`src/rtl/regfile_sb.sv`:
```
// regfile_sb: parametrised register file with two write ports (ALU write-back
// on port A, memory load-return on port B), optional write-to-read bypass,
// optional hardwired zero register and a pending-load scoreboard that flags
// source registers still waiting on a load.
module regfile_sb #(
  parameter int WIDTH    = 16,
  parameter int DEPTH    = 8,
  parameter bit BYPASS   = 1'b1,
  parameter bit ZERO_REG = 1'b0,
  localparam int AW      = $clog2(DEPTH)
) (
  input  logic             clk_i,
  input  logic             rst_ni,
  input  logic [AW-1:0]    src0_i,
  input  logic [AW-1:0]    src1_i,
  output logic [WIDTH-1:0] op0_o,
  output logic [WIDTH-1:0] op1_o,
  input  logic             wa_en_i,
  input  logic [AW-1:0]    wa_addr_i,
  input  logic [WIDTH-1:0] wa_data_i,
  input  logic             wb_en_i,
  input  logic [AW-1:0]    wb_addr_i,
  input  logic [WIDTH-1:0] wb_data_i,
  input  logic             ld_issue_i,
  input  logic [AW-1:0]    ld_addr_i,
  output logic             src0_busy_o,
  output logic             src1_busy_o,
  output logic             stall_o,
  output logic             wr_conflict_o
);

  logic [WIDTH-1:0] regs_q [DEPTH];
  logic [WIDTH-1:0] regs_d [DEPTH];
  logic [DEPTH-1:0] busy_q;
  logic [DEPTH-1:0] busy_d;
  logic             conflict_q;
  logic             conflict_d;

  logic             waValid;
  logic             wbValid;
  logic             ldValid;
  logic             wbCommit;

  logic [AW-1:0]    srcAddr [2];
  logic [WIDTH-1:0] opData  [2];

  // Accesses aimed at a hardwired zero register are treated as if they never
  // happened, so they neither write, collide nor mark the register busy.
  assign waValid = wa_en_i && !(ZERO_REG && (wa_addr_i == '0));
  assign wbValid = wb_en_i && !(ZERO_REG && (wb_addr_i == '0));
  assign ldValid = ld_issue_i && !(ZERO_REG && (ld_addr_i == '0));

  // Port A wins a same-address collision; the load-return data is dropped.
  assign conflict_d = waValid && wbValid && (wa_addr_i == wb_addr_i);
  assign wbCommit   = wbValid && !conflict_d;

  // Next-state of the storage array: port B first so port A overrides it.
  always_comb begin
    for (int r = 0; r < DEPTH; r++) begin
      regs_d[r] = regs_q[r];
      if (wbCommit && (wb_addr_i == AW'(r))) regs_d[r] = wb_data_i;
      if (waValid && (wa_addr_i == AW'(r))) regs_d[r] = wa_data_i;
    end
  end

  // Scoreboard next-state: a new load outranks a return to the same register.
  always_comb begin
    busy_d = busy_q;
    for (int r = 0; r < DEPTH; r++) begin
      if (wbValid && (wb_addr_i == AW'(r))) busy_d[r] = 1'b0;
      if (ldValid && (ld_addr_i == AW'(r))) busy_d[r] = 1'b1;
    end
  end

  // State registers, cleared asynchronously by reset.
  always_ff @(posedge clk_i or negedge rst_ni) begin
    if (!rst_ni) begin
      for (int r = 0; r < DEPTH; r++) regs_q[r] <= '0;
      busy_q     <= '0;
      conflict_q <= 1'b0;
    end else begin
      for (int r = 0; r < DEPTH; r++) regs_q[r] <= regs_d[r];
      busy_q     <= busy_d;
      conflict_q <= conflict_d;
    end
  end

  assign srcAddr[0] = src0_i;
  assign srcAddr[1] = src1_i;

  // Read ports: stored value, optionally overridden by same-cycle write data
  // with port A taking priority, and forced to zero for the zero register.
  always_comb begin
    for (int p = 0; p < 2; p++) begin
      opData[p] = regs_q[srcAddr[p]];
      if (BYPASS) begin
        if (wb_en_i && (wb_addr_i == srcAddr[p])) opData[p] = wb_data_i;
        if (wa_en_i && (wa_addr_i == srcAddr[p])) opData[p] = wa_data_i;
      end
      if (ZERO_REG && (srcAddr[p] == '0)) opData[p] = '0;
    end
  end

  assign op0_o         = opData[0];
  assign op1_o         = opData[1];
  assign src0_busy_o   = busy_q[src0_i];
  assign src1_busy_o   = busy_q[src1_i];
  assign stall_o       = src0_busy_o | src1_busy_o;
  assign wr_conflict_o = conflict_q;

endmodule
```
`config.mk`:
```
export PLATFORM = ihp-sg13g2
export DESIGN_NAME = regfile_sb
export DESIGN_NICKNAME = d
export VERILOG_FILES = /design/src/rtl/regfile_sb.sv
export SDC_FILE = /design/constraint.sdc
export NUM_CORES = 1
export LEC_CHECK = 0
export ABC_AREA = 1
export BUFFER_PORTS_ARGS = -buffer_cell sg13g2_buf_2
export CORE_UTILIZATION = 55
export DETAILED_ROUTE_END_ITERATION = 8
export GPL_TIMING_DRIVEN = 0
export PLACE_DENSITY = 0.8
export SLEW_MARGIN = 20
export SYNTH_ARGS = -nofsm -noshare
export SYNTH_HDL_FRONTEND = slang
export SYNTH_SLANG_ARGS = --single-unit
```
`constraint.sdc`:
```
create_clock -name clk_i -period 0.8 [get_ports clk_i]
set_input_delay 0.04 -clock clk_i [delete_from_list [all_inputs] [get_ports clk_i]]
set_output_delay 0.04 -clock clk_i [all_outputs]
set_load 0.05 [all_outputs]
```
==> metrics.csv, run 1 <==
metric,value,unit
# Taps,0,
Net Sw Frac,0.281,
crit path launch type,input port,
I/O pin count,88,
Comb power frac,0.248,
Synth top area share,0.325,
nets,2194,
clk root buf,buf_8,
Num CTS Buffers,49,
DR pass1 iterations,7,
Worst Clk Skew,0,ns
clk sinks,137,
Filler Cells Inserted,1500,
Worst Setup EP,op0_o[15],
TritonCTS clock tree,done,
"Top FF cell, synth",dfrbpq_1,
Global Route Usage Sum,0.196,
Routed WL,80.7,mm
final period utilization,1.63,
Final Util,0.772,
clock slew seen by the registers of the worst setup and hold paths,0.02,ns
Reg area,0.00689,mm2
fin worst setup slack,-0.507,ns
Cell Pwr Density,1000,mW/mm2
Die Ht,229,um
syn avg cell area,11.8,um2
critical path required time,0.76,ns
DP Worst Slack,-1.04,ns
Metal2 Routed Length,30.2,mm
failing checks,"fanout limit, setup timing",
RSZ-0062 raised after global routing,yes,
multi-input logic area,0.0125,mm2
"FF+latch count, synth",137,
final worst path period need,1.31,ns
vias in the first global route,13700,
"Slew Viols, Final",0,
switching power,0.00794,W
Leak Pwr,814,nW
Initial Util,0.566,
library cells used by synthesis,26,
synth top area cells,"dfrbpq_1 33%, nand2_1 19%, nand3_1 15%, nand2_2 9.6%, o21ai_1 6.9%",
max-cap viol count,0,
row count,50,
pin count of the biggest net entering global routing,17,
routed length per placed instance,37.5,um
setup TNS,-18.54,ns
outcome,finished with violations,
crit path DAT,1.27,ns
Fin. Hold Viols,0,
DRC viols,0,
DR vias/cell,7.10,
Pint,0.0203,W
Final ANT Viol Nets,0,
Hold Crit Class,input port to flip-flop,
FF-to-FF End,regs_q[47],
reg-to-reg setup timing slack,0.16,ns
Area Growth Syn to Fin,36.5,%
Rel. slew slack,0.801,
length of routed Metal3 wiring,33.7,mm
total congestion overflow,0,
yosys synthesis warning count,1,
Core Footprint,0.0365,mm2
Diodes inserted,0,
"Clk Latency, worst-skew pair",0.37,ns
DP Wirelength,56.4,mm
DR WL Metal4,14.4,mm
via count,15300,
Synth Net Count,1796,
share of cells above drive strength 1,0.366,
GP Congestion,0.577,
die area,0.0523,mm2
first-pass GRT wire length,111,mm
Crit Path Class,input port to output pin,
worst reg2reg startpoint,regs_q[47],
Seq pwr share,0.441,
post-route insts no fill,2149,
CP Capture Type,output pin,
worst reg-to-reg path cell count,4,
maximum VDD drop,52.6,mV
placed insts,1966,
crit-path max FO,8,
number of port buffers,61,
max-fanout violation count,1,
# H-tree levels,5,
DIE WIDTH,229,um
DRT iter0 DRCs,2016,
Tightest Pin Transition,0.498,ns
Syn Inst Count,1744,
Post-Syn Area,0.0206,mm2
FMAX,765,MHz
antenna violations before repair,0,
Clock power frac,0.312,
sequential element share of the synthesized area,0.325,
CP Launch Point,src0_i[0],
final setup vio count,106,
clk buf depth,3,
Synth area leader,dfrbpq_1,
[cells in the mapped netlist, types with 6 or more instances]
| cell type | number |
|---|---|
| nand2_1 | 542 |
| nand3_1 | 347 |
| nand2_2 | 181 |
| o21ai_1 | 157 |
| dfrbpq_1 | 137 |
| nor2_1 | 80 |
| buf_1 | 73 |
| inv_1 | 51 |
| buf_2 | 42 |
| a21oi_1 | 29 |
| buf_8 | 21 |
| nand2b_1 | 21 |
| buf_4 | 13 |
| nor3_1 | 11 |
| inv_2 | 9 |
| and2_1 | 6 |
| nor2b_1 | 6 |
| xor2_1 | 6 |
[cell families after synthesis]
family / share of synthesized area
XOR/XNOR: 0.00563
AO/OA/AOI/OAI: 0.0830
AND/OR/NAND/NOR: 0.489
flip-flops: 0.325
buffers and inverters: 0.0972
[state kept, by name (all words and copies together), names as in the netlist]
register,cells
wr_conflict_o,1
busy_q,8
regs_q,128
[layer usage]
| layer | track usage | up-vias | part of all wire |
|---|---|---|---|
| Metal4 | 0.0527 | 182 | 0.18 |
| Metal3 | 0.306 | 1635 | 0.42 |
| Metal5 | 0.00812 | - | 0.030 |
| Metal1 | - | 6575 | - |
| Metal2 | 0.433 | 6868 | 0.37 |
[power groups by stage]
| stage | combinational, W | clock (W) | sequential [W] |
|---|---|---|---|
| after floorplan | 0.00373 | 0 | 0.0116 |
| after global placement | 0.00498 | 0 | 0.0121 |
| after detailed placement | 0.00532 | 0 | 0.0121 |
| after CTS | 0.00639 | 0.00864 | 0.0123 |
| after global routing | 0.00733 | 0.00906 | 0.0125 |
| final | 0.00699 | 0.00880 | 0.0124 |
[critical path: stages]
cell and delay, ns:
buf_8 0.06, buf_2 0.09, buf_4 0.14, buf_2 0.12
buf_2 0.15, nand3_1 0.22, nand3_1 0.08, nand3_1 0.12
nand2_2 0.06, nand2_2 0.07, buf_8 0.10
[placed cells by master (no fill, tap or decap), drive strengths merged]
cell / instances
a21o: 2
a21oi: 29
and2: 6
buf: 522
dfrbpq: 137
dlygate4sd3: 24
inv: 71
nand2: 723
nand2b: 21
nand3: 347
nand4: 1
nor2: 82
nor2b: 7
nor3: 11
o21ai: 157
or2: 1
xnor2: 2
xor2: 6
[worst min path at each step]
stage                  to  depth (start not counted)          from
2_1_floorplan   busy_q[0]                          0        rst_ni
3_3_place_gp    busy_q[3]                          3  ld_addr_i[0]
3_5_place_dp    busy_q[3]                          3  ld_addr_i[0]
4_1_cts        regs_q[95]                          5       wb_en_i
5_1_grt        regs_q[68]                          5  wb_data_i[4]
6_report       regs_q[65]                          5  wb_data_i[1]
[area by class of cell]
cell class / count / area share
buffer: 150 / 0.0796
clock buffer: 49 / 0.0534
clock inverter: 9 / 0.00174
inverter: 62 / 0.0157
multi-input combinational: 1395 / 0.443
sequential: 137 / 0.245
timing repair buffer: 347 / 0.161
[through the flow]
step	hold slack, ns	power, W	instance area (um2)
floorplan	0.137	0.0153	21300
global placement	0.232	0.0171	21800
detailed placement	0.236	0.0174	23000
CTS	0.0327	0.0273	27200
global route	0.0378	0.0289	28200
finish	0.0659	0.0282	28200
[timing repair]
item / CTS / global route
endpoints found under the setup margin: 230 / 140
gates resized for setup: 407 / 122
pin swaps: 141 / 92
hold buffers: 22 / 3
cloned: 0 / 0
hold endpoints to repair: 20 / 3
setup buffers: 63 / 40
Note: power is estimated with default switching activity, not from simulation.
==> run 2, diff against run 1 <==
--- a/config.mk
+++ b/config.mk
@@ -7,10 +7,11 @@
 export LEC_CHECK = 0
 export ABC_AREA = 1
 export BUFFER_PORTS_ARGS = -buffer_cell sg13g2_buf_2
-export CORE_UTILIZATION = 55
+export CORE_UTILIZATION = 56
 export DETAILED_ROUTE_END_ITERATION = 8
 export GPL_TIMING_DRIVEN = 0
-export PLACE_DENSITY = 0.8
+export PLACE_DENSITY = 0.82
+export RECOVER_POWER = 100
 export SLEW_MARGIN = 20
 export SYNTH_ARGS = -nofsm -noshare
 export SYNTH_HDL_FRONTEND = slang
==> run 2 against run 1 <==
Effect of this change:
- core utilization is 2.4 points higher
- the run still ends with fanout limit, setup timing unresolved
- total power grew 1.1%
- non-clock buffer count grew 27
- critical path depth stayed put
- global-route usage up 0.15 points
- critical endpoint is now op0_o[3]
- clock-buffer cell count unchanged
- worst setup slack worse by 0.014 ns
- clock skew did not move
- clock power barely moved
- worst hold slack worse by 0.026 ns
==> metrics.csv, run 2 (same netlist as run 1, synthesis figures left out) <==
metric,value,unit,change
Global Route Usage Sum,0.197,,was 0.196
Slowest cell on crit path,nand3_1,,unchanged
fin worst setup slack,-0.520,ns,was -0.507 ns
Fin. Hold Viols,0,,unchanged
antenna violations before repair,0,,unchanged
FF-to-FF End,busy_q[3],,was regs_q[47]
vias in the first global route,13600,,was 13700
"Clk Latency, worst-skew pair",0.38,ns,was 0.37 ns
grt Metal2 use,0.446,,was 0.433
final setup vio count,184,,was 106
maximum VDD drop,31.9,mV,was 52.6 mV
DR pass1 iterations,5,,was 7
DRT iter0 DRCs,2176,,was 2016
GR Util Metal4,0.0565,,was 0.0527
Cell Pwr Density,991,mW/mm2,was 1000 mW/mm2
Clock power frac,0.307,,was 0.312
clk sinks,137,,unchanged
Filler Cells Inserted,1376,,was 1500
"most common cell after layout, fill and taps aside",nand2_1,,unchanged
busiest grt layer,Metal2,,unchanged
final worst path period need,1.32,ns,was 1.31 ns
Worst Clk Skew,0,ns,unchanged
GP Congestion,0.607,,was 0.577
highest-count cells in the layout ignoring fill and taps,"403 x nand2_1, 347 x nand3_1, 320 x nand2_2, 220 x buf_1, 157 x o21ai_1",,"was 436 x nand2_1, 347 x nand3_1, 287 x nand2_2, 193 x buf_1, 157 x o21ai_1"
Reg with most FFs,regs_q,,unchanged
worst reg2reg startpoint,busy_q[3],,was regs_q[47]
Diodes inserted,0,,unchanged
crit path DAT,1.28,ns,was 1.27 ns
number of flip-flops in the largest register,128,,unchanged
DRC viols,0,,unchanged
Seq pwr share,0.436,,was 0.441
crit path launch type,input port,,unchanged
DP Wirelength,55.6,mm,was 56.4 mm
number of port buffers,61,,unchanged
DR vias/cell,7.29,,was 7.10
RSZ-0062 raised after global routing,yes,,unchanged
Leak Pwr,787,nW,was 814 nW
FMAX,757,MHz,was 765 MHz
Core Footprint,0.0362,mm2,was 0.0365 mm2
multi-input logic area,0.0126,mm2,was 0.0125 mm2
Pint,0.0204,W,was 0.0203 W
setup TNS,-27.70,ns,was -18.54 ns
clock slew seen by the registers of the worst setup and hold paths,0.02,ns,about the same
TritonCTS clock tree,done,,unchanged
Crit Path Class,input port to output pin,,unchanged
# H-tree levels,5,,unchanged
routed length per placed instance,38.9,um,was 37.5 um
Hold Crit Class,input port to flip-flop,,unchanged
I/O pin count,88,,unchanged
most frequent CP cell,nand3_1,,
outcome,finished with violations,,unchanged
reg-to-reg setup timing slack,-0.46,ns,was 0.16 ns
Die Ht,227,um,was 229 um
DIE WIDTH,227,um,was 229 um
Final ANT Viol Nets,0,,unchanged
Reg area,0.00689,mm2,about the same
crit-path max FO,8,,unchanged
clk root buf,buf_8,,unchanged
CP Capture Type,output pin,,unchanged
Tightest Pin Transition,0.454,ns,was 0.498 ns
"Slew Viols, Final",0,,unchanged
die area,0.0515,mm2,was 0.0523 mm2
Rel. slew slack,0.819,,was 0.801
total congestion overflow,0,,unchanged
Net Sw Frac,0.286,,was 0.281
Initial Util,0.570,,was 0.566
switching power,0.00815,W,was 0.00794 W
DP Worst Slack,-0.967,ns,was -1.04 ns
total chip power,0.0285,W,was 0.0282 W
pin count of the biggest net entering global routing,17,,unchanged
clk buf depth,3,,unchanged
CP Launch Point,src0_i[0],,unchanged
failing checks,"fanout limit, setup timing",,unchanged
max-fanout violation count,1,,unchanged
first-pass GRT wire length,111,mm,about the same
final period utilization,1.65,,was 1.63
GR Util Metal3,0.296,,was 0.306
Worst Setup EP,op0_o[3],,was op0_o[15]
Comb power frac,0.257,,was 0.248
row count,50,,unchanged
Routed WL,84.6,mm,was 80.7 mm
via count,15900,,was 15300
Num CTS Buffers,49,,unchanged
worst-path cell chain,buf_8 > buf_2 > buf_4 > buf_2 > buf_4 > nand3_1 > nand3_1 > nand3_1 > nand2_2 > nand2_2 > buf_8,,was buf_8 > buf_2 > buf_4 > buf_2 > buf_2 > nand3_1 > nand3_1 > nand3_1 > nand2_2 > nand2_2 > buf_8
share of cells above drive strength 1,0.378,,was 0.366
max-cap viol count,0,,unchanged
nets,2221,,was 2194
# Taps,0,,unchanged
largest stage delay on the critical path,0.22,ns,about the same
Area Growth Syn to Fin,39.6,%,was 36.5%
critical path required time,0.76,ns,about the same
worst reg-to-reg path cell count,13,,was 4
run 2: changes by cell type in the layout (fill, tap and decap cells not counted), moves of 5 or more:
cell and change:
nand2_1 -33, buf_2 -12, nand2_2 +33, buf_8 +6, buf_1 +27, dlygate4sd3_1 -5
buf_16 +7
run 2: per-layer routing:
layer | wire length, um | vias up
Metal1 | - | 6618
Metal2 | 31800 | 7029
Metal3 | 33100 | 1978
Metal4 | 17100 | 229
Metal5 | 2540 | -
run 2: power by group through the flow:
stage / Combinational, W / Sequential [W] / Clock, W
finish: 0.00734 / 0.0124 / 0.00877
global route: 0.00764 / 0.0125 / 0.00903
CTS: 0.00651 / 0.0122 / 0.00857
detailed placement: 0.00532 / 0.0121 / 0
global placement: 0.00498 / 0.0121 / 0
floorplan: 0.00373 / 0.0116 / 0
run 2: how the worst min path moves through the flow:
stage                       startpoint          to  slack [ns]  depth (start not counted)
after global routing      wb_addr_i[0]   busy_q[6]        0.02                          4
after detailed placement  ld_addr_i[0]   busy_q[1]        0.24                          3
after floorplan                 rst_ni   busy_q[0]        0.14                          0
final                     wb_data_i[5]  regs_q[69]        0.04                          5
after CTS                 wb_data_i[9]  regs_q[57]        0.02                          5
after global placement    ld_addr_i[0]   busy_q[1]        0.23                          3
run 2: through the flow:
step | instances | hold WS (ns) | utilization | instance area, um2
2_1_floorplan | 1744 | 0.137 | - | 21300
3_3_place_gp | 1805 | 0.232 | 0.602 | 21800
3_5_place_dp | 1969 | 0.237 | 0.635 | 23000
4_1_cts | 2135 | 0.0154 | 0.756 | 27400
5_1_grt | 2176 | 0.0205 | 0.796 | 28800
6_report | 2176 | 0.0404 | 0.796 | 28800
run 2: worst max-delay path, delay by kind of cell:
family,cells,cell delay (ns)
buffers and inverters,6,0.67
and+or+nand+nor,5,0.57
run 2: final cells by class:
| cell class | count | area share |
|---|---|---|
| buffer | 150 | 0.0793 |
| inverter | 62 | 0.0150 |
| clock inverter | 9 | 0.00170 |
| clock buffer | 49 | 0.0522 |
| timing repair buffer | 374 | 0.174 |
| multi-input combinational | 1395 | 0.438 |
| sequential | 137 | 0.239 |
run 2: timing repair:
action,4_1_cts,5_1_grt
setup endpoints to repair,201,164
hold buffers,20,0
setup buffers,88,51
cloned,0,0
resized for setup,406,194
endpoints found under the hold margin,20,0
pin swaps,163,89
==> run 3, diff against run 2 <==
--- a/config.mk
+++ b/config.mk
@@ -6,7 +6,7 @@
 export NUM_CORES = 1
 export LEC_CHECK = 0
 export ABC_AREA = 1
-export BUFFER_PORTS_ARGS = -buffer_cell sg13g2_buf_2
+export BUFFER_PORTS_ARGS = -buffer_cell sg13g2_buf_4
 export CORE_UTILIZATION = 56
 export DETAILED_ROUTE_END_ITERATION = 8
 export GPL_TIMING_DRIVEN = 0
==> run 3 against run 2 <==
Effect of this change:
- the flow still finishes with violations (fanout limit, setup timing)
- clock skew stayed put
- sequential cell count did not move
- worst setup slack got worse by 0.022 ns
- largest cell class unchanged
==> metrics.csv, run 3 (same netlist as run 1, synthesis figures left out) <==
metric,value,unit,change
post-route cell area,0.0283,mm2,was 0.0288 mm2
fin worst setup slack,-0.542,ns,was -0.520 ns
Filler Cells Inserted,1485,,was 1376
DR pass1 iterations,5,,unchanged
DP Wirelength,56.6,mm,was 55.6 mm
highest-count cells in the layout ignoring fill and taps,"413 x nand2_1, 347 x nand3_1, 310 x nand2_2, 204 x buf_1, 157 x o21ai_1",,"was 403 x nand2_1, 347 x nand3_1, 320 x nand2_2, 220 x buf_1, 157 x o21ai_1"
FF-to-FF End,regs_q[36],,was busy_q[3]
crit path launch type,input port,,unchanged
RSZ-0062 raised after global routing,yes,,unchanged
share of cells above drive strength 1,0.375,,was 0.378
clk sinks,137,,unchanged
final period utilization,1.68,,was 1.65
Diodes inserted,0,,unchanged
"Clk Latency, worst-skew pair",0.38,ns,about the same
worst reg2reg startpoint,regs_q[36],,was busy_q[3]
"most common cell after layout, fill and taps aside",nand2_1,,unchanged
DRT iter0 DRCs,2241,,was 2176
number of flip-flops in the largest register,128,,unchanged
Reg with most FFs,regs_q,,unchanged
Hold Crit Depth,5,,unchanged
# H-tree levels,5,,unchanged
number of port buffers,61,,unchanged
max-fanout violation count,1,,unchanged
multi-input logic area,0.0126,mm2,about the same
pin count of the biggest net entering global routing,17,,unchanged
final setup vio count,200,,was 184
hold worst-path end,regs_q[41],,was regs_q[69]
clk buf depth,3,,unchanged
Final Util,0.782,,was 0.796
failing checks,"fanout limit, setup timing",,unchanged
Reg area,0.00688,mm2,was 0.00689 mm2
FMAX,745,MHz,was 757 MHz
crit-path max FO,8,,unchanged
crit path DAT,1.30,ns,was 1.28 ns
post-route insts no fill,2144,,was 2176
Rel. slew slack,0.807,,was 0.819
clock slew seen by the registers of the worst setup and hold paths,0.03,ns,was 0.02 ns
Initial Util,0.570,,unchanged
Crit Path Class,input port to output pin,,unchanged
Worst Clk Skew,0,ns,unchanged
row count,50,,unchanged
worst reg-to-reg path cell count,3,,was 13
DRC viols,0,,unchanged
Core Footprint,0.0362,mm2,unchanged
GP Congestion,0.589,,was 0.607
reg-to-reg setup timing slack,0.17,ns,was -0.46 ns
DIE WIDTH,227,um,unchanged
I/O pin count,88,,unchanged
TritonCTS clock tree,done,,unchanged
outcome,finished with violations,,unchanged
placed insts,1966,,was 1969
DR vias/cell,7.31,,was 7.29
total chip power,0.0284,W,was 0.0285 W
vias in the first global route,13600,,about the same
maximum VDD drop,32.9,mV,was 31.9 mV
routed length per placed instance,38.5,um,was 38.9 um
die area,0.0515,mm2,unchanged
Tightest Pin Transition,0.483,ns,was 0.454 ns
Final ANT Viol Nets,0,,unchanged
CP Capture Type,output pin,,unchanged
Hold Crit Class,input port to flip-flop,,unchanged
Num CTS Buffers,49,,unchanged
final worst path period need,1.34,ns,was 1.32 ns
hold path start,wb_data_i[9],,was wb_data_i[5]
total congestion overflow,0,,unchanged
# Taps,0,,unchanged
nets,2189,,was 2221
first-pass GRT wire length,110,mm,was 111 mm
Fin. Hold Viols,0,,unchanged
Routed WL,82.6,mm,was 84.6 mm
clk root buf,buf_8,,unchanged
area post-placement,0.0233,mm2,was 0.0230 mm2
max-cap viol count,0,,unchanged
"Slew Viols, Final",0,,unchanged
Leak Pwr,786,nW,was 787 nW
antenna violations before repair,0,,unchanged
via count,15700,,was 15900
Cell Pwr Density,1000,mW/mm2,was 991 mW/mm2
Die Ht,227,um,unchanged
Global Route Usage Sum,0.195,,was 0.197
critical path required time,0.76,ns,about the same
DP Worst Slack,-0.927,ns,was -0.967 ns
Area Growth Syn to Fin,37.3,%,was 39.6%
-- run 3: cell count changes in the layout (fill, tap and decap cells not counted), moves of 4 or more --
cell	before	now
buf_2	92	70
buf_4	51	71
buf_1	220	204
nand2_1	403	413
nand2_2	320	310
buf_8	153	144
nor2_1	57	51
nor2_2	25	31
buf_16	38	33
inv_2	11	15
-- run 3: how the worst max path moves through the flow --
stage                  from    endpoint  slack [ns]
6_report       wb_addr_i[2]    op0_o[1]       -0.54
5_1_grt          regs_q[65]    op0_o[1]       -0.55
4_1_cts          regs_q[17]    op0_o[1]       -0.47
3_5_place_dp        wa_en_i    op0_o[4]       -0.93
3_3_place_gp        wa_en_i   op0_o[12]       -0.47
2_1_floorplan  wb_addr_i[2]  regs_q[10]       -0.10
-- run 3: metal layers --
| layer | track usage | wire length, um | vias to the layer above |
|---|---|---|---|
| Metal2 | 0.430 | 30700 | 6954 |
| Metal5 | 0.00745 | 3000 | - |
| Metal4 | 0.0691 | 16500 | 243 |
| Metal3 | 0.294 | 32400 | 1937 |
| Metal1 | - | - | 6547 |
-- run 3: metrics by stage --
| step | setup TNS (ns) | hold slack, ns |
|---|---|---|
| after floorplan | -9.18 | 0.137 |
| after global placement | -100.84 | 0.228 |
| after detailed placement | -132.42 | 0.232 |
| after CTS | -14.93 | 0.00112 |
| after global routing | -42.82 | 0.00438 |
| final | -40.51 | 0.0291 |
-- run 3: layout make-up --
type	count	area share
Sequential cell	137	0.243
Clock buffer	49	0.0531
Inverter	62	0.0149
Timing Repair Buffer	342	0.164
Buffer	150	0.0773
Clock inverter	9	0.00173
Multi-Input combinational cell	1395	0.446
-- run 3: power by group --
part	total [W]	switching (W)	internal, W
sequential	0.0124	0.00113	0.0113
combinational	0.00709	0.00408	0.00301
clock	0.00883	0.00286	0.00597
-- run 3: timing repair --
action                     4_1_cts  5_1_grt
pin swaps                      152       96
hold endpoints to repair        18        8
hold buffers                    19        2
setup endpoints to repair      179      138
resized for setup              354      163
setup buffers                   59       41
-- run 3: worst max-delay path: stages --
cell     delay, ns
buf_16        0.05
inv_1         0.10
o21ai_1       0.14
nor2_1        0.11
nand2_2       0.05
buf_8         0.09
buf_8         0.07
buf_1         0.19
nand3_1       0.18
a21oi_2       0.15
buf_8         0.12
